<file path="config.mk">
export PLATFORM = ihp-sg13g2
export DESIGN_NAME = jtdd_objdma
export DESIGN_NICKNAME = d
export VERILOG_FILES = /design/src/rtl/jtdd_objdma.sv
export SDC_FILE = /design/constraint.sdc
export NUM_CORES = 1
export LEC_CHECK = 0
export ABC_AREA = 1
export BUFFER_PORTS_ARGS = -buffer_cell sg13g2_buf_2
export CORE_AREA = 24 24 127 150
export DETAILED_ROUTE_END_ITERATION = 7
export DIE_AREA = 0 0 151 174
export GPL_TIMING_DRIVEN = 0
export PLACE_DENSITY = 0.58
export SLEW_MARGIN = 20
export SYNTH_ARGS = -nofsm -noshare
export SYNTH_HDL_FRONTEND = slang
export SYNTH_SLANG_ARGS = --single-unit
</file>
<file path="constraint.sdc">
create_clock -name clk -period 1.9 [get_ports clk]
set_input_delay 0.095 -clock clk [delete_from_list [all_inputs] [get_ports clk]]
set_output_delay 0.095 -clock clk [all_outputs]
set_load 0.01 [all_outputs]
</file>
<file path="src/rtl/jtdd_objdma.sv">
// Copies the 2^OBJW-byte object table from main RAM to the object buffer once per vblank (JTDD_OBJDMA_DBLBUF_EN selects double-buffering).
// Latency: bus_req 1 cen after the LVBL fall; release 2^OBJW+1 cen after the grant when uninterrupted.
// Backpressure: a dropped bus_ack parks the copy; the unwritten address is re-read on regrant.
module jtdd_objdma #(
    parameter int OBJW = 9
) (
    input  logic            clk,
    input  logic            rst,
    input  logic            cen,
    input  logic            LVBL,
    output logic            bus_req,
    input  logic            bus_ack,
    output logic            blcnten,
    output logic [OBJW-1:0] obj_AB,
    input  logic [7:0]      ram_dout,
    output logic [OBJW:0]   buf_addr,
    output logic [7:0]      buf_din,
    output logic            buf_we,
    output logic            buf_bank,
    output logic            busy,
    output logic            done
);

    typedef enum logic [2:0] {IDLE, REQ, COPY, HOLD, FLUSH} state_t;

    state_t          st, st_nx;
    logic [OBJW:0]   addr, addr_nx, addr_m1;
    logic            first, first_nx;
    logic            lvbl_l;
    logic            wbank;
    logic            bus_req_nx, blcnten_nx, we_nx, done_nx, bank_nx, busy_nx;
    logic [OBJW:0]   waddr_nx;
    logic [7:0]      din_nx;

`ifdef JTDD_OBJDMA_DBLBUF_EN
    assign wbank = ~buf_bank;
`else
    assign wbank = 1'b0;
`endif

    assign addr_m1 = addr - (OBJW+1)'(1);
    // After the carry the address stays parked on the last entry instead of wrapping to 0
    assign obj_AB  = addr[OBJW] ? {OBJW{1'b1}} : addr[OBJW-1:0];

    always_comb begin
        st_nx      = st;
        addr_nx    = addr;
        first_nx   = first;
        bus_req_nx = bus_req;
        blcnten_nx = blcnten;
        we_nx      = buf_we;
        waddr_nx   = buf_addr;
        din_nx     = buf_din;
        done_nx    = 1'b0;
        bank_nx    = buf_bank;
        busy_nx    = busy;
        if (cen) begin
            we_nx = 1'b0;
            case (st)
                IDLE: if (lvbl_l && !LVBL) begin
                    st_nx      = REQ;
                    bus_req_nx = 1'b1;
                    busy_nx    = 1'b1;
                end
                REQ: if (bus_ack) begin
                    st_nx      = COPY;
                    blcnten_nx = 1'b1;
                    addr_nx    = '0;
                    first_nx   = 1'b1;
                end
                COPY: if (bus_ack) begin
                    if (!first) begin
                        we_nx    = 1'b1;
                        waddr_nx = {wbank, addr_m1[OBJW-1:0]};
                        din_nx   = ram_dout;
                    end
                    first_nx = 1'b0;
                    addr_nx  = addr + (OBJW+1)'(1);
                    if (addr == {1'b0, {OBJW{1'b1}}}) st_nx = FLUSH;
                end else begin
                    // The read in flight is lost: step back so it is fetched again
                    st_nx      = HOLD;
                    blcnten_nx = 1'b0;
                    first_nx   = 1'b1;
                    if (!first) addr_nx = addr_m1;
                end
                HOLD: if (bus_ack) begin
                    st_nx      = COPY;
                    blcnten_nx = 1'b1;
                end
                FLUSH: begin
                    we_nx      = 1'b1;
                    waddr_nx   = {wbank, addr_m1[OBJW-1:0]};
                    din_nx     = ram_dout;
                    bus_req_nx = 1'b0;
                    blcnten_nx = 1'b0;
                    done_nx    = 1'b1;
                    busy_nx    = 1'b0;
                    st_nx      = IDLE;
`ifdef JTDD_OBJDMA_DBLBUF_EN
                    bank_nx    = ~buf_bank;
`endif
                end
                default: st_nx = IDLE;
            endcase
        end
    end

    always_ff @(posedge clk) begin
        if (rst) begin
            st       <= IDLE;
            addr     <= '0;
            first    <= 1'b1;
            lvbl_l   <= 1'b0;
            bus_req  <= 1'b0;
            blcnten  <= 1'b0;
            buf_we   <= 1'b0;
            buf_addr <= '0;
            buf_din  <= '0;
            done     <= 1'b0;
            buf_bank <= 1'b0;
            busy     <= 1'b0;
        end else begin
            if (cen) lvbl_l <= LVBL;
            st       <= st_nx;
            addr     <= addr_nx;
            first    <= first_nx;
            bus_req  <= bus_req_nx;
            blcnten  <= blcnten_nx;
            buf_we   <= we_nx;
            buf_addr <= waddr_nx;
            buf_din  <= din_nx;
            done     <= done_nx;
            buf_bank <= bank_nx;
            busy     <= busy_nx;
        end
    end

endmodule

</file>
==> results of run 1 <==
state kept, by name (all words and copies together) (netlist names):
register	flops
st	3
busy	1
first	1
lvbl_l	1
buf_we	1
done	1
buf_din	8
blcnten	1
buf_addr	9
addr	10
metrics by stage:
step           power, uW  hold slack, ns
6_report            2341         0.04968
5_1_grt             2502         0.03061
4_1_cts             2370         0.03620
3_5_place_dp        2001          0.2782
3_3_place_gp        1980          0.2753
2_1_floorplan       1738          0.1905
kinds of logic (layout without fill, tap and decap cells):
kind of cell | Yosys count | in the layout | share of synthesized area, %
compound gates | 75 | 75 | 18.86
flops | 36 | 36 | 47.86
other cells | 2 | 38 | 0.3939
buf+inv | 52 | 117 | 9.355
xor+xnor | 4 | 4 | 1.576
simple gates | 94 | 94 | 21.96
where the power goes:
| part | switching (uW) | internal (uW) | total, uW |
|---|---|---|---|
| Combinational | 402 | 260 | 662 |
| Sequential | 63.9 | 1250 | 1310 |
| Clock | 186 | 180 | 366 |
| Total | 652 | 1690 | 2340 |
final timing paths:
path                                     to  slack, ns  cells past startpoint
worst max-delay path            buf_addr[7]       0.49                     12
worst min-delay path                   done       0.05                      2
worst max register to register  buf_addr[7]       0.49                     12
worst min register to register   buf_din[1]       0.29                      2
cells in the mapped netlist:
library cell	count	area, um^2
sg13g2_inv_1	36	196.0
sg13g2_a21oi_1	40	362.9
sg13g2_nand3_1	13	117.9
sg13g2_buf_4	1	14.52
sg13g2_dfrbpq_1	36	1764
sg13g2_nor2b_1	4	36.29
sg13g2_nor3_1	4	36.29
sg13g2_nor2_1	17	123.4
sg13g2_nor2_2	3	32.66
sg13g2_or2_1	1	9.072
sg13g2_nand2_2	4	43.55
sg13g2_a22oi_1	3	32.55
sg13g2_and3_1	1	12.70
sg13g2_nor3_2	4	65.32
sg13g2_nand2_1	35	254.0
sg13g2_o21ai_1	30	272.2
sg13g2_buf_2	4	36.29
sg13g2_nand4_1	3	32.66
sg13g2_a21oi_2	1	14.52
sg13g2_nand2b_1	5	45.36
sg13g2_a21o_1	1	12.70
sg13g2_buf_1	6	43.55
sg13g2_dlygate4sd2_1	1	14.52
sg13g2_tiehi	1	7.258
sg13g2_inv_8	1	18.14
sg13g2_inv_2	3	21.77
sg13g2_xnor2_1	4	58.06
sg13g2_tielo	1	7.258
area by class of cell:
| type | count | share of cell area [%] |
|---|---|---|
| Buffer | 12 | 2.390 |
| Tie cell | 38 | 6.056 |
| Timing Repair Buffer | 52 | 10.00 |
| Sequential cell | 36 | 38.73 |
| Inverter | 40 | 5.179 |
| Clock inverter | 4 | 0.4781 |
| Multi-Input combinational cell | 173 | 34.30 |
| Clock buffer | 9 | 2.869 |
critical path: cells and delay by family (launching register included):
family / cells / cell delay (ns)
flip-flops: 1 / 0.21
AND/OR/NAND/NOR: 4 / 0.32
buffers and inverters: 6 / 0.59
AO/OA/AOI/OAI: 2 / 0.16
layer usage:
| metal | share of wire [%] | wire length, um |
|---|---|---|
| Metal5 | 0 | 0 |
| Metal4 | 0.51 | 40 |
| Metal3 | 41 | 3215 |
| Metal2 | 59 | 4665 |
==> run summary, run 1 <==
======================================================================================================
DRT Pass-1 Iters ........................................................................            4
Post-synthesis sequential element count .................................................           36
Number of instances in the synthesized netlist ..........................................          263
Maximum fanout encountered on the critical timing path ..................................            8
Post-synthesis area per instance ........................................................   14.01 um^2
Peak supply drop ........................................................................   0.002764 V
Startpoint type of the worst setup path .................................................         flop
Yosys warnings ..........................................................................            1
Placement Cell Area ..................................................................... 0.004402 mm^2
CP required .............................................................................      2.00 ns
Metal4 track demand over resource in global routing .....................................           0%
Post-CTS setup buffer count .............................................................            0
Power density relative to cell area ..................................................... 513.9 mW/mm^2
Number of max-slew violations in the final report .......................................            0
Critical path start-end classification ..................................................   reg -> reg
Worst path arrival time .................................................................      1.52 ns
Die Wd ..................................................................................       151 um
Maxcap violations .......................................................................            0
Largest net degree at the start of global routing .......................................            9
Remaining Overflow, GRT .................................................................            0
Worst reg2reg path startpoint ...........................................................        st[0]
Shortest period the worst path allows ...................................................     1.411 ns
Worst clock skew on the final layout ....................................................  0.004844 ns
Die area ................................................................................ 0.02627 mm^2
Global-route total usage across every layer .............................................       4.277%
Global placement routability congestion .................................................       0.4742
Violation count after the first detailed-routing iteration ..............................           54
CP endpoint kind ........................................................................         flop
Number of placed cells counting well taps ...............................................          351
Finished layout cell area ............................................................... 0.004554 mm^2
Clock insertion delay at the later pin of the skew report ...............................      0.23 ns
Critical path's largest stage delay .....................................................      0.21 ns
Chain of cells forming the critical path ................................................ inv_1 -> nand3_1 -> buf_4 -> inv_1 -> nor2_1 -> nor2_1 -> nand2_2 -> inv_1 -> buf_2 -> buf_1 -> o21ai_1 -> a21oi_1
Maximum number of buffers from clock root to sink .......................................            2
Layer with the highest usage ............................................................       Metal2
Vias in the first global route ..........................................................         1865
Antenna violations before repair ........................................................            0
Leakage power total .....................................................................    0.4988 uW
Routed WL per cell ......................................................................     21.76 um
Post-synthesis to final-layout area growth ..............................................       23.58%
Via count ...............................................................................         1855
Inserted Clock Buffers ..................................................................            9
Clock tree from TritonCTS ...............................................................         done
Final worst slack .......................................................................    0.4894 ns
Vias per std cell .......................................................................        5.096
RSZ-0062 raised after global routing ....................................................           no
Setup slack at placement ................................................................    0.4693 ns
Floorplan row count .....................................................................           32
Total number of clock tree sinks ........................................................           36
Post-detailed-routing wire length .......................................................      7920 um
Post-detailed-route DRC marker count ....................................................            0
Die Height ..............................................................................       174 um
Number of antenna cells inserted ........................................................            0
CP startpoint ...........................................................................        st[0]
Remaining antenna violation count .......................................................            0
Final setup violation count .............................................................            0
Synth cell types ........................................................................           28
Launch instance of the worst min-delay path .............................................          cen
Slew of the pin with the lowest slew margin .............................................    0.2730 ns
Dominant cell type by count on the critical path ........................................ sg13g2_inv_1
Run status .............................................................................. complete, no violations
Maximum level of the CTS H-tree .........................................................            3
Filler cell count .......................................................................          862
Post-synthesis instance area ............................................................ 0.003685 mm^2
Final Hold Fails ........................................................................            0
Area of the multi-input gates ........................................................... 0.001562 mm^2
Most used cells in the layout excluding fill and tap cells .............................. 47 x sg13g2_buf_2, 40 x sg13g2_inv_1, 40 x sg13g2_a21oi_1
Wire length of the first global-routing pass ............................................     12220 um
Count of inserted tapcells ..............................................................            0
Sequential-to-total area share from yosys stat ..........................................       47.86%
Most common library cell in the layout ignoring fill and taps ........................... sg13g2_buf_2
Cell with the largest stage delay on the worst path ..................................... sg13g2_dfrbpq_1
Number of top-level design ports ........................................................           46
Final standard cell count with taps included and fillers excluded .......................          364
Fraction of Metal3 tracks used by global routing ........................................       6.375%
Input/output buffers ....................................................................           43
Relative slew slack .....................................................................       89.11%
Sum Neg Setup Slack .....................................................................         0 ns
Fraction of layout cells with a size suffix above 1 .....................................       20.05%
Nets ....................................................................................          375
Storage element area .................................................................... 0.001764 mm^2
GR Layer Usage Metal2 ...................................................................       11.18%
Pins over their fanout limit ............................................................            0
Clock tree root driver cell ............................................................. sg13g2_buf_4
DP HPWL .................................................................................      6481 um
Core area ............................................................................... 0.01243 mm^2
Resize count post-CTS ...................................................................            0
Worst min-delay path class ..............................................................    in -> reg
Final cell utilization of the core ......................................................       36.65%
Maximum clock frequency .................................................................    708.9 MHz
Effective utilization at floorplan ......................................................       29.66%
Post-route clock period utilization .....................................................       74.24%
Clock transition at the register clock pins on the worst setup and hold paths after CTS .      0.05 ns
Number of buffers added to fix hold violations after cts ................................            0
======================================================================================================
(Power assumes the default switching activity.)
==> run 2: changes to the inputs <==
--- a/config.mk
+++ b/config.mk
@@ -11,7 +11,7 @@
 export DETAILED_ROUTE_END_ITERATION = 7
 export DIE_AREA = 0 0 151 174
 export GPL_TIMING_DRIVEN = 0
-export PLACE_DENSITY = 0.58
+export PLACE_DENSITY = 0.6
 export SLEW_MARGIN = 20
 export SYNTH_ARGS = -nofsm -noshare
 export SYNTH_HDL_FRONTEND = slang
==> constraint.sdc (replaced) <==
create_clock -name clk -period 1.15 [get_ports clk]
set_input_delay 0.0575 -clock clk [delete_from_list [all_inputs] [get_ports clk]]
set_output_delay 0.0575 -clock clk [all_outputs]
set_load 0.01 [all_outputs]
==> run summary, run 2 (synthesis gave the netlist of run 1 again) <==
======================================================================================================
Run status .............................................................................. finished, violations left   was complete, no violations
Violated checks ......................................................................... negative setup slack
Maxcap violations .......................................................................            0   unchanged
Number of max-slew violations in the final report .......................................            0   unchanged
Relative slew slack .....................................................................       91.31%   was 89.11%
Global placement routability congestion .................................................       0.4683   was 0.4742
Remaining Overflow, GRT .................................................................            0   unchanged
Startpoint type of the worst setup path .................................................         flop   unchanged
Final setup violation count .............................................................           10   was 0
Switching power of the nets .............................................................      1277 uW   was 652.1 uW
Die area ................................................................................ 0.02627 mm^2   unchanged
Clock insertion delay at the later pin of the skew report ...............................      0.23 ns   about the same
Die Wd ..................................................................................       151 um   unchanged
Final worst slack .......................................................................  -0.06763 ns   was 0.4894 ns
Number of buffer and inverter stages on the critical path ...............................            1   was 6
DRT Pass-1 Iters ........................................................................            4   unchanged
Worst reg2reg endpoint ..................................................................      addr[8]   was buf_addr[7]
CP required .............................................................................      1.25 ns   was 2.00 ns
Critical path's largest stage delay .....................................................      0.21 ns   about the same
Clock tree root driver cell ............................................................. sg13g2_buf_4   unchanged
Largest net degree at the start of global routing .......................................            9   unchanged
Floorplan row count .....................................................................           32   unchanged
Vias per std cell .......................................................................        5.114   was 5.096
Post-detailed-routing wire length .......................................................      8971 um   was 7920 um
Leakage power total .....................................................................    0.4660 uW   was 0.4988 uW
Nets ....................................................................................          424   was 375
Internal reg-to-reg setup slack .........................................................     -0.07 ns   was 0.49 ns
Proportion of total power due to net switching ..........................................       28.47%   was 27.86%
Routed WL per cell ......................................................................     21.72 um   was 21.76 um
Antenna violations before repair ........................................................            0   unchanged
Top layer used by detailed routing ......................................................       Metal4   unchanged
Final Hold Fails ........................................................................            0   unchanged
Input/output buffers ....................................................................           43   unchanged
Maximum clock frequency .................................................................    821.3 MHz   was 708.9 MHz
Power density relative to cell area ..................................................... 840.1 mW/mm^2   was 513.9 mW/mm^2
Post-synthesis to final-layout area growth ..............................................       44.85%   was 23.58%
Portion of total power attributed to sequential cells ...................................        48.6%   was 56.1%
Launch instance of the worst min-delay path .............................................  ram_dout[1]   was cen
Maximum fanout encountered on the critical timing path ..................................            5   was 8
Clock tree from TritonCTS ...............................................................         done   unchanged
CP endpoint kind ........................................................................         flop   unchanged
Clock transition at the register clock pins on the worst setup and hold paths after CTS .      0.04 ns   was 0.05 ns
Most used cells in the layout excluding fill and tap cells .............................. 52 x sg13g2_buf_1, 47 x sg13g2_buf_2, 36 x sg13g2_tiehi   was 47 x sg13g2_buf_2, 40 x sg13g2_inv_1, 40 x sg13g2_a21oi_1
Largest register by flop count ..........................................................         addr   unchanged
CP Depth ................................................................................            9   was 12
Maximum number of buffers from clock root to sink .......................................            2   unchanged
Sum Neg Setup Slack .....................................................................   -0.3789 ns   was 0 ns
Final cell utilization of the core ......................................................       42.96%   was 36.65%
Power, Total ............................................................................      4484 uW   was 2341 uW
Chain of cells forming the critical path ................................................ nor2_2 -> nand4_1 -> nor3_2 -> buf_1 -> nand2_2 -> nand2_1 -> nand2_1 -> a21oi_2 -> nor3_2   was inv_1 -> nand3_1 -> buf_4 -> inv_1 -> nor2_1 -> nor2_1 -> nand2_2 -> inv_1 -> buf_2 -> buf_1 -> o21ai_1 -> a21oi_1
Peak supply drop ........................................................................   0.005624 V   was 0.002764 V
Cell with the largest stage delay on the worst path ..................................... sg13g2_dfrbpq_2   was sg13g2_dfrbpq_1
Largest delay share family, worst path .................................................. simple AND/OR/NAND/NOR gates   was buffers and inverters
Routed length on Metal3 .................................................................      3387 um   was 3215 um
Share of power burned in the clock network ..............................................        13.4%   was 15.6%
Violation count after the first detailed-routing iteration ..............................           70   was 54
Slew of the pin with the lowest slew margin .............................................    0.2179 ns   was 0.2730 ns
Core area ............................................................................... 0.01243 mm^2   unchanged
Die Height ..............................................................................       174 um   unchanged
Routed length on Metal4 .................................................................       247 um   was 40 um
Global-route total usage across every layer .............................................       4.619%   was 4.277%
Inserted Clock Buffers ..................................................................            9   unchanged
Flip-flop count of the largest register after layout ....................................           10   unchanged
Shortest period the worst path allows ...................................................     1.218 ns   was 1.411 ns
Internal power summed over all cells ....................................................      3207 uW   was 1688 uW
Post-detailed-route DRC marker count ....................................................            0   unchanged
Via count ...............................................................................         2112   was 1855
Remaining antenna violation count .......................................................            0   unchanged
Count of inserted tapcells ..............................................................            0   unchanged
Number of top-level design ports ........................................................           46   unchanged
Maximum level of the CTS H-tree .........................................................            3   unchanged
Power share of the combinational group ..................................................        38.0%   was 28.3%
Pins over their fanout limit ............................................................            0   unchanged
CP startpoint ...........................................................................      addr[0]   was st[0]
Cell depth of the worst flop-to-flop path ...............................................            9   was 12
Worst setup endpoint ....................................................................      addr[8]   was buf_addr[7]
Worst reg2reg path startpoint ...........................................................      addr[0]   was st[0]
Worst clock skew on the final layout ....................................................  0.002785 ns   was 0.004844 ns
Worst min-delay path class ..............................................................    in -> reg   unchanged
Wire length of the first global-routing pass ............................................     13300 um   was 12220 um
Post-route clock period utilization .....................................................       105.9%   was 74.24%
Fraction of layout cells with a size suffix above 1 .....................................       30.27%   was 20.05%
Total number of clock tree sinks ........................................................           36   unchanged
Detailed-routing wirelength on Metal2 ...................................................      5335 um   was 4665 um
Number of antenna cells inserted ........................................................            0   unchanged
Worst Hold Slack ........................................................................   0.03347 ns   was 0.04968 ns
Vias in the first global route ..........................................................         1986   was 1865
DP HPWL .................................................................................      6674 um   was 6481 um
RSZ-0062 raised after global routing ....................................................          yes   was no
Critical path start-end classification ..................................................   reg -> reg   unchanged
Registers with the most flip-flops ...................................................... addr: 10 flops, buf_addr: 9 flops, buf_din: 8 flops   unchanged
Setup slack at placement ................................................................   -0.2793 ns   was 0.4693 ns
Effective utilization at floorplan ......................................................       29.66%   unchanged
Most common library cell in the layout ignoring fill and taps ........................... sg13g2_buf_1   was sg13g2_buf_2
Worst path arrival time .................................................................      1.32 ns   was 1.52 ns
======================================================================================================
-- run 2: area by class of cell --
class,count,area (um^2)
buffer,11,130.6
clock buffer,9,130.6
fill,813,7087
clock inverter,4,21.77
multi-input combinational,173,1680
tie,38,275.8
inverter,40,277.6
timing repair buffer,102,1043
sequential,36,1778
-- run 2: worst min-delay path by stage --
stage	endpoint	slack, ns	cells past startpoint
global route	buf_din[5]	0.02	3
finish	buf_din[1]	0.03	3
floorplan	done	0.15	1
detailed placement	done	0.26	2
CTS	done	0.008	2
global placement	done	0.25	2
-- run 2: metal layers --
metal / GRT usage, % / vias to the layer above
Metal5: 0 / -
Metal4: 0 / 0
Metal3: 6.402 / 52
Metal2: 12.67 / 905
Metal1: - / 1155
-- run 2: worst reg2reg max path: cells and delay by family (launching register included) --
family | cells | stage delay [ns]
buf+inv | 1 | 0.13
compound gates | 1 | 0.10
simple gates | 7 | 0.67
flops | 1 | 0.21
-- run 2: metrics by stage --
| step | instance area, um^2 | instances |
|---|---|---|
| 2_1_floorplan | 3946 | 299 |
| 3_3_place_gp | 4336 | 342 |
| 3_5_place_dp | 4402 | 351 |
| 4_1_cts | 4912 | 391 |
| 5_1_grt | 5338 | 413 |
| 6_report | 5338 | 413 |
-- run 2: repair_timing --
item | 4_1_cts | 5_1_grt
endpoints found under the hold margin | 0 | 1
setup buffers | 30 | 24
gates resized for setup | 40 | 37
pin swaps | 17 | 23
hold buffers | 0 | 1
setup endpoints to repair | 31 | 30
-- run 2: power groups by stage --
stage | clock network [uW] | registers [uW] | logic, uW
floorplan | 0 | 2210 | 661
global placement | 0 | 2180 | 1090
detailed placement | 0 | 2190 | 1130
CTS | 629 | 2170 | 1360
global route | 678 | 2200 | 1880
finish | 602 | 2180 | 1700
==> run 3: changes to the inputs <==
--- a/config.mk
+++ b/config.mk
@@ -12,6 +12,8 @@
 export DIE_AREA = 0 0 151 174
 export GPL_TIMING_DRIVEN = 0
 export PLACE_DENSITY = 0.6
+export RECOVER_POWER = 25
+export REMOVE_ABC_BUFFERS = 1
 export SLEW_MARGIN = 20
 export SYNTH_ARGS = -nofsm -noshare
 export SYNTH_HDL_FRONTEND = slang
==> run summary, run 3 (synthesis gave the netlist of run 1 again) <==
======================================================================================================
Run status .............................................................................. finished, violations left   unchanged
Violated checks ......................................................................... negative setup slack   unchanged
Antenna violations before repair ........................................................            0   unchanged
Leakage power total .....................................................................    0.4690 uW   was 0.4660 uW
Remaining Overflow, GRT .................................................................            0   unchanged
Clock transition at the register clock pins on the worst setup and hold paths after CTS .      0.04 ns   about the same
Worst reg2reg path startpoint ...........................................................      addr[0]   unchanged
Placement Cell Area ..................................................................... 0.004344 mm^2   was 0.004402 mm^2
Largest net degree at the start of global routing .......................................            9   unchanged
Power density relative to cell area ..................................................... 836.9 mW/mm^2   was 840.1 mW/mm^2
Maximum number of buffers from clock root to sink .......................................            2   unchanged
Nets ....................................................................................          424   unchanged
DRT Pass-1 Iters ........................................................................            4   unchanged
Floorplan row count .....................................................................           32   unchanged
Setup slack at placement ................................................................   -0.5155 ns   was -0.2793 ns
Effective utilization at floorplan ......................................................       29.66%   unchanged
Peak supply drop ........................................................................   0.007845 V   was 0.005624 V
Pins over their fanout limit ............................................................            0   unchanged
Cell depth of the worst flop-to-flop path ...............................................           10   was 9
Number of top-level design ports ........................................................           46   unchanged
Vias per std cell .......................................................................        5.327   was 5.114
Clock insertion delay at the later pin of the skew report ...............................      0.23 ns   about the same
Maxcap violations .......................................................................            0   unchanged
Core area ............................................................................... 0.01243 mm^2   unchanged
Number of cells on the worst hold path ..................................................            3   unchanged
Post-detailed-routing wire length .......................................................      8875 um   was 8971 um
Most common library cell in the layout ignoring fill and taps ........................... sg13g2_buf_1   unchanged
Most used cells in the layout excluding fill and tap cells .............................. 61 x sg13g2_buf_1, 39 x sg13g2_buf_2, 36 x sg13g2_tiehi   was 52 x sg13g2_buf_1, 47 x sg13g2_buf_2, 36 x sg13g2_tiehi
Startpoint type of the worst setup path .................................................         flop   unchanged
Worst min-delay path class ..............................................................    in -> reg   unchanged
Vias in the first global route ..........................................................         2030   was 1986
Sum Neg Setup Slack .....................................................................   -0.3981 ns   was -0.3789 ns
Registers with the most flip-flops ...................................................... addr: 10 flops, buf_addr: 9 flops, buf_din: 8 flops   unchanged
Internal reg-to-reg setup slack .........................................................     -0.08 ns   was -0.07 ns
Launch instance of the worst min-delay path .............................................  ram_dout[7]   was ram_dout[1]
Global-route total usage across every layer .............................................       4.687%   was 4.619%
Remaining antenna violation count .......................................................            0   unchanged
Die area ................................................................................ 0.02627 mm^2   unchanged
Input/output buffers ....................................................................           43   unchanged
Maximum fanout encountered on the critical timing path ..................................            5   unchanged
Slew of the pin with the lowest slew margin .............................................    0.2263 ns   was 0.2179 ns
Fraction of layout cells with a size suffix above 1 .....................................       29.30%   was 30.27%
Final Hold Fails ........................................................................            0   unchanged
Filler cell count .......................................................................          805   was 813
Clock tree from TritonCTS ...............................................................         done   unchanged
Endpoint of the worst hold-timing path ..................................................   buf_din[7]   was buf_din[1]
Global placement routability congestion .................................................       0.4764   was 0.4683
Final worst slack .......................................................................  -0.07544 ns   was -0.06763 ns
Post-detailed-route DRC marker count ....................................................            0   unchanged
Relative slew slack .....................................................................       90.98%   was 91.31%
Post-synthesis to final-layout area growth ..............................................       43.87%   was 44.85%
Worst clock skew on the final layout ....................................................  0.004995 ns   was 0.002785 ns
Violation count after the first detailed-routing iteration ..............................          113   was 70
Final setup violation count .............................................................            9   was 10
Clock tree root driver cell ............................................................. sg13g2_buf_4   unchanged
Finished layout cell area ............................................................... 0.005302 mm^2   was 0.005338 mm^2
Via count ...............................................................................         2200   was 2112
Maximum level of the CTS H-tree .........................................................            3   unchanged
Post-route clock period utilization .....................................................       106.6%   was 105.9%
Die Height ..............................................................................       174 um   unchanged
CP required .............................................................................      1.25 ns   about the same
CP endpoint kind ........................................................................         flop   unchanged
Number of max-slew violations in the final report .......................................            0   unchanged
Flip-flop count of the largest register after layout ....................................           10   unchanged
Worst reg2reg endpoint ..................................................................        st[1]   was addr[8]
Inserted Clock Buffers ..................................................................            9   unchanged
Critical path start-end classification ..................................................   reg -> reg   unchanged
Wire length of the first global-routing pass ............................................     13490 um   was 13300 um
RSZ-0062 raised after global routing ....................................................          yes   unchanged
Total number of clock tree sinks ........................................................           36   unchanged
Die Wd ..................................................................................       151 um   unchanged
Largest register by flop count ..........................................................         addr   unchanged
Routed WL per cell ......................................................................     21.49 um   was 21.72 um
Number of antenna cells inserted ........................................................            0   unchanged
Shortest period the worst path allows ...................................................     1.225 ns   was 1.218 ns
DP HPWL .................................................................................      6244 um   was 6674 um
Worst path arrival time .................................................................      1.33 ns   was 1.32 ns
Count of inserted tapcells ..............................................................            0   unchanged
Worst Hold Slack ........................................................................   0.03274 ns   was 0.03347 ns
Maximum clock frequency .................................................................    816.0 MHz   was 821.3 MHz
======================================================================================================
run 3: cell count changes in the layout (fill, tap and decap cells not counted), sizes merged:
cell / before / now
buf: 120 / 121
dlygate4sd2: 1 / 0
run 3: final cells by class:
cell class	instances	area [um^2]	share of cell area, %
tie cells	38	275.8	5.202
repair buffers	113	1130	21.32
clock buffers	9	130.6	2.464
clock inverters	4	21.77	0.4107
multi-input cells	173	1678	31.66
flip-flops and latches	36	1778	33.54
inverters	40	286.7	5.407
run 3: routing by layer:
layer,global-route usage (%),part of all wire (%),wire (um),vias up
Metal1,-,-,-,1150
Metal2,12.82,55,4878,956
Metal3,6.389,38,3414,94
Metal4,0.1696,6.6,582,0
Metal5,0,0,0,-
run 3: timing repair:
action	4_1_cts	5_1_grt
gates resized for setup	46	34
hold buffers	1	0
cloned	0	0
endpoints found under the hold margin	1	0
setup buffers	33	22
pin swaps	13	26
setup endpoints to repair	32	31
run 3: worst max-delay path by stage:
stage / from / to / slack (ns) / depth (start not counted)
4_1_cts: addr[1] / addr[9] / -0.06 / 9
5_1_grt: addr[0] / st[1] / -0.18 / 10
6_report: addr[0] / st[1] / -0.08 / 10
2_1_floorplan: st[0] / buf_addr[0] / -0.23 / 9
3_5_place_dp: st[1] / buf_addr[0] / -0.52 / 9
3_3_place_gp: st[0] / buf_addr[0] / -0.62 / 9
run 3: power by group:
group / switching, uW / total (uW) / internal (uW)
clock network: 303 / 600 / 297
logic: 866 / 1650 / 789
registers: 111 / 2180 / 2070
total: 1280 / 4440 / 3160
run 3: critical path: stages (launching register included):
cell and delay (ns):
sg13g2_dfrbpq_2 0.21, sg13g2_nand3_1 0.14, sg13g2_nor3_2 0.15, sg13g2_nand3_1 0.16, sg13g2_nor2_2 0.10, sg13g2_nand2_2 0.05, sg13g2_nand2_2 0.05, sg13g2_nand2_2 0.08
sg13g2_inv_2 0.05, sg13g2_nor2_2 0.03, sg13g2_nor3_2 0.07
run 3: metrics by stage:
stage	total power, uW	cells	utilization, %
floorplan	2825	287	-
global route	4714	413	42.67
CTS	4178	393	39.94
finish	4437	413	42.67
global placement	3217	330	34.02
detailed placement	3271	346	34.96
